### config.mk
export PLATFORM = asap7
export DESIGN_NAME = controlador_sensor_distancia_flat
export DESIGN_NICKNAME = d
export VERILOG_FILES = /design/src/rtl/controlador_sensor_distancia_if.sv /design/src/rtl/controlador_sensor_distancia.sv /design/src/flat_wrapper.sv
export SDC_FILE = /design/constraint.sdc
export NUM_CORES = 1
export LEC_CHECK = 0
export ABC_CLOCK_PERIOD_IN_PS = 390
export BUFFER_PORTS_ARGS = -buffer_cell BUFx2_ASAP7_75t_R
export CAP_MARGIN = 30
export CORE_ASPECT_RATIO = 1.75
export CORE_MARGIN = 3
export CORE_UTILIZATION = 35
export CORNER = TC
export DETAILED_ROUTE_END_ITERATION = 8
export GPL_ROUTABILITY_DRIVEN = 1
export PLACE_DENSITY = 0.64
export SETUP_SLACK_MARGIN = 50.0
export SLEW_MARGIN = 40
export SYNTH_ARGS = -nofsm -noshare
export SYNTH_HDL_FRONTEND = slang
export SYNTH_SLANG_ARGS = --single-unit
### constraint.sdc
# times in ps, capacitances in fF
create_clock -name clk -period 390 [get_ports clk]
set_input_delay 78 -clock clk [delete_from_list [all_inputs] [get_ports clk]]
set_output_delay 78 -clock clk [all_outputs]
set_load 2 [all_outputs]
### src/rtl/controlador_sensor_distancia_if.sv
// controlador_sensor_distancia_if: sensor controller request, echo, trigger and mapping-ROM signals.
// master drives requests, echo and ROM data; slave is the controller.
interface controlador_sensor_distancia_if;
    logic       start;
    logic       echo;
    logic       trig;
    logic [8:0] distancia;
    logic [7:0] distancia_mapeada;
    logic [7:0] valor;
    logic       valid;
    logic       busy;
    logic       timeout;
    modport master (output start, echo, distancia_mapeada,
                    input  trig, distancia, valor, valid, busy, timeout);
    modport slave  (input  start, echo, distancia_mapeada,
                    output trig, distancia, valor, valid, busy, timeout);
endinterface

### src/rtl/controlador_sensor_distancia.sv
// controlador_sensor_distancia: ultrasonic ranger controller (trigger, echo timing, ROM lookup).
// Define SENSOR_CONTINUO_EN to auto-start a measurement every PERIOD_CYCLES.
module controlador_sensor_distancia #(
    parameter int TRIG_CYCLES    = 500,
    parameter int CYCLES_PER_CM  = 2900,
    parameter int TIMEOUT_CYCLES = 1500000,
    parameter int PERIOD_CYCLES  = 3000000
) (
    input logic clk,
    input logic reset,
    controlador_sensor_distancia_if.slave sif
);
    localparam int CMAX = TIMEOUT_CYCLES > TRIG_CYCLES ? TIMEOUT_CYCLES : TRIG_CYCLES;
    localparam int CW   = $clog2(CMAX + 1);
    localparam int SW   = $clog2(CYCLES_PER_CM + 1);

    typedef enum logic [2:0] {IDLE, TRIG, WAIT_ECHO, MEASURE, LOOKUP, DONE} state_t;

    state_t          state, next;
    logic            s1, s2, go, tmo, wrap, timeout_q;
    logic [CW-1:0]   cnt;
    logic [SW-1:0]   sub;
    logic [4:0]      cm;
    logic [7:0]      valor_q;

    assign tmo  = cnt == CW'(TIMEOUT_CYCLES - 1);
    assign wrap = sub == SW'(CYCLES_PER_CM - 1);

`ifdef SENSOR_CONTINUO_EN
    localparam int PW = $clog2(PERIOD_CYCLES + 1);
    logic [PW-1:0] pcnt;
    logic          run;
    assign go = state == IDLE && (sif.start || (run && pcnt == PW'(PERIOD_CYCLES - 1)));
    // Saturating start-to-start timer; only armed after the first accepted start
    always_ff @(posedge clk or posedge reset) begin
        if (reset) begin
            pcnt <= '0;
            run  <= 1'b0;
        end else if (go) begin
            pcnt <= '0;
            run  <= 1'b1;
        end else if (pcnt != PW'(PERIOD_CYCLES - 1)) begin
            pcnt <= pcnt + 1'b1;
        end
    end
`else
    assign go = state == IDLE && sif.start;
`endif

    always_ff @(posedge clk or posedge reset) begin
        if (reset) state <= IDLE;
        else       state <= next;
    end

    always_comb begin
        next = state;
        case (state)
            IDLE:      next = go ? TRIG : IDLE;
            TRIG:      next = cnt == CW'(TRIG_CYCLES - 1) ? WAIT_ECHO : TRIG;
            WAIT_ECHO: next = s2 ? MEASURE : tmo ? IDLE : WAIT_ECHO;
            MEASURE:   next = (!s2 || tmo) ? LOOKUP : MEASURE;
            LOOKUP:    next = DONE;
            DONE:      next = IDLE;
            default:   next = IDLE;
        endcase
    end

    // The cycle that detects echo in WAIT_ECHO is counted so cm reflects the full echo width
    always_ff @(posedge clk or posedge reset) begin
        if (reset) begin
            s1        <= 1'b0;
            s2        <= 1'b0;
            cnt       <= '0;
            sub       <= '0;
            cm        <= '0;
            timeout_q <= 1'b0;
            valor_q   <= '0;
        end else begin
            s1  <= sif.echo;
            s2  <= s1;
            cnt <= next != state ? '0 : cnt + 1'b1;
            if (go) begin
                sub       <= '0;
                cm        <= '0;
                timeout_q <= 1'b0;
            end else if (state == MEASURE && s2 && tmo) begin
                cm        <= 5'd16;
                timeout_q <= 1'b1;
            end else if ((state == WAIT_ECHO || state == MEASURE) && s2) begin
                sub <= wrap ? '0 : sub + 1'b1;
                cm  <= (wrap && cm != 5'd16) ? cm + 5'd1 : cm;
            end else if (state == WAIT_ECHO && tmo) begin
                timeout_q <= 1'b1;
            end
            if (state == LOOKUP) valor_q <= sif.distancia_mapeada;
        end
    end

    assign sif.distancia = cm < 5'd5 ? 9'd0 : cm > 5'd15 ? 9'd10 : 9'(cm - 5'd5);
    assign sif.trig      = state == TRIG;
    assign sif.busy      = state != IDLE;
    assign sif.valid     = state == DONE;
    assign sif.timeout   = timeout_q;
    assign sif.valor     = valor_q;
endmodule

### src/flat_wrapper.sv
// flat-port wrapper written by rule: the top's interface ports become plain ports
module controlador_sensor_distancia_flat 
#(
    parameter int TRIG_CYCLES    = 500,
    parameter int CYCLES_PER_CM  = 2900,
    parameter int TIMEOUT_CYCLES = 1500000,
    parameter int PERIOD_CYCLES  = 3000000
)
  (clk, reset, sif_start, sif_echo, sif_distancia_mapeada, sif_trig, sif_distancia, sif_valor, sif_valid, sif_busy, sif_timeout);
  controlador_sensor_distancia_if sif_i ();
  input logic clk;
  input logic reset;
  input wire logic [$bits(sif_i.start)-1:0] sif_start;
  input wire logic [$bits(sif_i.echo)-1:0] sif_echo;
  input wire logic [$bits(sif_i.distancia_mapeada)-1:0] sif_distancia_mapeada;
  output wire logic [$bits(sif_i.trig)-1:0] sif_trig;
  output wire logic [$bits(sif_i.distancia)-1:0] sif_distancia;
  output wire logic [$bits(sif_i.valor)-1:0] sif_valor;
  output wire logic [$bits(sif_i.valid)-1:0] sif_valid;
  output wire logic [$bits(sif_i.busy)-1:0] sif_busy;
  output wire logic [$bits(sif_i.timeout)-1:0] sif_timeout;
  assign sif_i.start = sif_start;
  assign sif_i.echo = sif_echo;
  assign sif_i.distancia_mapeada = sif_distancia_mapeada;
  assign sif_trig = sif_i.trig;
  assign sif_distancia = sif_i.distancia;
  assign sif_valor = sif_i.valor;
  assign sif_valid = sif_i.valid;
  assign sif_busy = sif_i.busy;
  assign sif_timeout = sif_i.timeout;
  controlador_sensor_distancia #(.TRIG_CYCLES(TRIG_CYCLES), .CYCLES_PER_CM(CYCLES_PER_CM), .TIMEOUT_CYCLES(TIMEOUT_CYCLES), .PERIOD_CYCLES(PERIOD_CYCLES)) u_core (.clk(clk), .reset(reset), .sif(sif_i));
endmodule
==> impl_metrics.json <==
{
  "ios": 33,
  "grt_use_m4_pct": 0.881,
  "cts_root_buf": "BUFx4",
  "rr_endpoint": "u_core.cnt[20]$_DFF_PP0_",
  "total_leakage_power_nw": 48.7,
  "status": "complete, no violations",
  "cts_buffers": 5,
  "cp-start-kind": "register",
  "p_int_uw": 138,
  "comb_power_share_pct": 5.1,
  "hold_viol": 0,
  "ys.flop_type": "DFFASRHQNx1",
  "seq_area_um2": 19.7,
  "synth.distinct_cells": 32,
  "first_iter_violations": 43,
  "peakVddDrop_uv": 1740,
  "p_sw_share_pct": 28.8,
  "whs_endpoint": "u_core.s1$_DFF_PP0_",
  "grt_start_max_net_pins": 53,
  "cp.buffers_inverters": 0,
  "dr_wl_m4_um": 66,
  "async_flop_share_pct": 100,
  "end_kind": "register",
  "cts_max_level": 2,
  "drv_slew": 0,
  "hp-class": "in -> reg",
  "grt_pass1_vias": 2921,
  "clk_latency_ps": 59,
  "synth_warnings": 1,
  "drive_gt1_share_pct": 35.6,
  "postCtsHoldBufs": 0,
  "dp_hpwl_um": 665,
  "avgSynthCellArea_um2": 0.139,
  "rr_worst_depth": 6,
  "worstHoldStart": "sif_echo",
  "fp.dieW_um": 14.5,
  "dieArea_um2": 303,
  "rsz0062_at_grt": "yes",
  "wire_per_inst_um": 1.74,
  "syn-instance-count": 319,
  "syn2layout_area_growth_pct": 22.6,
  "clockBufferDepth": 2,
  "fin_tns_setup_ps": 0,
  "worst_ep_arrival_time_ps": 382,
  "synthTopCellsByArea": "DFFASRHQNx1 (44%), NAND2x1 (4.7%), OA21x2 (4.4%), XNOR2x2 (4.3%), AND3x1 (4.1%)",
  "wl_m2_um": 307,
  "m3_usage_pct": 8.32,
  "wl_um": 928,
  "cellPowerDensity_nw_per_um2": 3570,
  "critPathRequiredTime_ps": 433,
  "cp_slowest_cell": "DFFASRHQNx1",
  "ys_ff_latch": 52,
  "use_m2_pct": 6.91,
  "postRouteAntennaNets": 0,
  "path_clk_slew_ps": 27,
  "critPathKind": "reg -> reg",
  "r2r_slack_ps": 51,
  "multi_input_area_um2": 21.6,
  "core_region_area_um2": 124,
  "power.total_uw": 194,
  "ys_seq_area_share_pct": 44.4,
  "max_stage_delay_ps": 68,
  "fmax_ghz": 2.95,
  "p_clk_share_pct": 43.5,
  "nNetsFinal": 435,
  "skew_ps": 4.04,
  "grt_pass1_wl_um": 1460,
  "gr-total-overflow": 0,
  "cts.sinks": 52,
  "worstPathCellList": "OR5x1 -> OR4x2 -> OR4x1 -> OR3x1 -> XOR2x2 -> AND2x4",
  "slew_headroom_pct": 45.2,
  "crit-reg2reg-launch": "u_core.cnt[0]$_DFF_PP0_",
  "top_usage_layer": "M3",
  "critical_path.max_fanout": 7,
  "p_seq_share_pct": 51.4,
  "grt_use_total_pct": 3.68,
  "syn-cell-area_um2": 44.4,
  "route.m3.wl_um": 514,
  "cap_viol_max_count": 0,
  "vias_per_cell": 5.95,
  "path_delay_family": "simple AND/OR/NAND/NOR gates",
  "gp_congestion": 0.516,
  "yosys.area.top_type": "DFFASRHQNx1",
  "min_period_ps": 339,
  "drtPass1Iterations": 2,
  "vias": 3167,
  "finalCritPeriodShare_pct": 86.9,
  "p_sw_uw": 55.9,
  "fp-row-count": 54,
  "fillCellCount": 640,
  "portBuffers": 27,
  "cts_tree": "done",
  "drc": 0,
  "whs_path_depth": 1,
  "tightestPinTransition_ps": 175,
  "n_antenna_cell": 0,
  "die_h_um": 20.9,
  "start_util_pct": 35.9,
  "setup_viol": 0,
  "synth_top_area_share_pct": 44.4
}
-- synth_stat cells (2+ instances only) --
| library cell | n |
|---|---|
| DFFASRHQNx1 | 52 |
| AOI21x1 | 7 |
| BUFx3 | 3 |
| OA211x2 | 7 |
| OR2x2 | 12 |
| NAND2x1 | 24 |
| AND3x1 | 21 |
| XOR2x2 | 5 |
| OR5x1 | 2 |
| AND5x1 | 4 |
| BUFx2 | 18 |
| OAI21x1 | 10 |
| NOR2x1 | 16 |
| AO21x1 | 8 |
| INVx1 | 36 |
| AND2x2 | 19 |
| OR3x1 | 12 |
| OA21x2 | 19 |
| AND4x1 | 7 |
| OR4x1 | 14 |
| XNOR2x2 | 12 |
-- state kept, by name (all words and copies together) (netlist names) --
name and flops:
u_core.s2 1, u_core.s1 1, u_core.sif.timeout 1, u_core.cm 5, u_core.sub 12, u_core.state 3
u_core.cnt 21, u_core.sif.valor 8
-- cell families after synthesis --
kind of cell | Yosys count | synth area share (%)
compound gates | 53 | 13.0
buf+inv | 58 | 7.43
other cells | 2 | 0.197
xor+xnor | 17 | 6.15
flops | 52 | 44.4
simple gates | 136 | 28.5
fa+ha+maj | 1 | 0.296
-- timing repair --
action                                  4_1_cts  5_1_grt
setup buffers                                12       11
pin swaps                                     1        9
gates resized for setup                       0        2
endpoints found under the setup margin       12       33
cloned                                        2        1
-- area by class of cell --
class | count | area share [%]
Multi-Input combinational cell | 210 | 39.7
Tap cell | 108 | 5.79
Clock buffer | 8 | 1.53
Tie cell | 57 | 4.58
Inverter | 36 | 2.95
Timing Repair Buffer | 61 | 9.22
Sequential cell | 52 | 36.2
-- per-stage QoR --
step | area (µm²) | setup slack (ps) | cells | utilization, % | hold WS [ps]
detailed placement | 51.2 | 33.5 | 498 | 41.4 | 47.8
CTS | 53.3 | 46.2 | 520 | 43.1 | 14.6
global placement | 51.1 | 36.1 | 498 | 41.4 | 48.1
floorplan | 46.8 | 29.5 | 374 | - | 46.6
global route | 54.4 | 45.9 | 532 | 44.0 | 11.0
finish | 54.4 | 51.2 | 532 | 44.0 | 17.0
-- power groups by stage --
stage	combinational (mW)	clock, mW	sequential (mW)
after floorplan	0.00793	0	0.103
after global placement	0.00974	0	0.103
after detailed placement	0.00978	0	0.103
after CTS	0.00978	0.0868	0.0997
after global routing	0.0109	0.0919	0.0996
final	0.00992	0.0845	0.0997
-- worst register-to-register path: stages (launching register included) --
cell         delay, ps
DFFASRHQNx1         68
OR5x1               51
OR4x2               60
OR4x1               52
OR3x1               38
XOR2x2              37
AND2x4              18
-- layer usage --
layer,share of wire (%),vias up
M7,0,-
M1,-,1217
M2,33,1766
M6,0,0
M4,7.1,24
M5,4.2,0
M3,55,160
-- worst max path at each step --
stage | start | endpoint | cells past startpoint
after detailed placement | u_core.cnt[1]$_DFF_PP0_ | u_core.cnt[20]$_DFF_PP0_ | 6
after global placement | u_core.cnt[1]$_DFF_PP0_ | u_core.cnt[20]$_DFF_PP0_ | 6
after global routing | u_core.cnt[0]$_DFF_PP0_ | u_core.cnt[20]$_DFF_PP0_ | 6
after floorplan | u_core.cnt[0]$_DFF_PP0_ | u_core.cnt[20]$_DFF_PP0_ | 7
after CTS | u_core.cnt[0]$_DFF_PP0_ | u_core.cnt[20]$_DFF_PP0_ | 6
final | u_core.cnt[0]$_DFF_PP0_ | u_core.cnt[20]$_DFF_PP0_ | 6
-- layout by cell type, fill, tap and decap left out, drive strengths merged, types with 15 or more instances in the layout --
| cell | netlist | final |
|---|---|---|
| BUF | 22 | 69 |
| NOR2 | 16 | 16 |
| INV | 36 | 36 |
| AND2 | 20 | 20 |
| OR4 | 15 | 15 |
| TIEHI | 1 | 52 |
| DFFASRHQN | 52 | 52 |
| NAND2 | 24 | 24 |
| AND3 | 22 | 22 |
| OA21 | 19 | 20 |
Note: power is estimated with default switching activity, not from simulation.
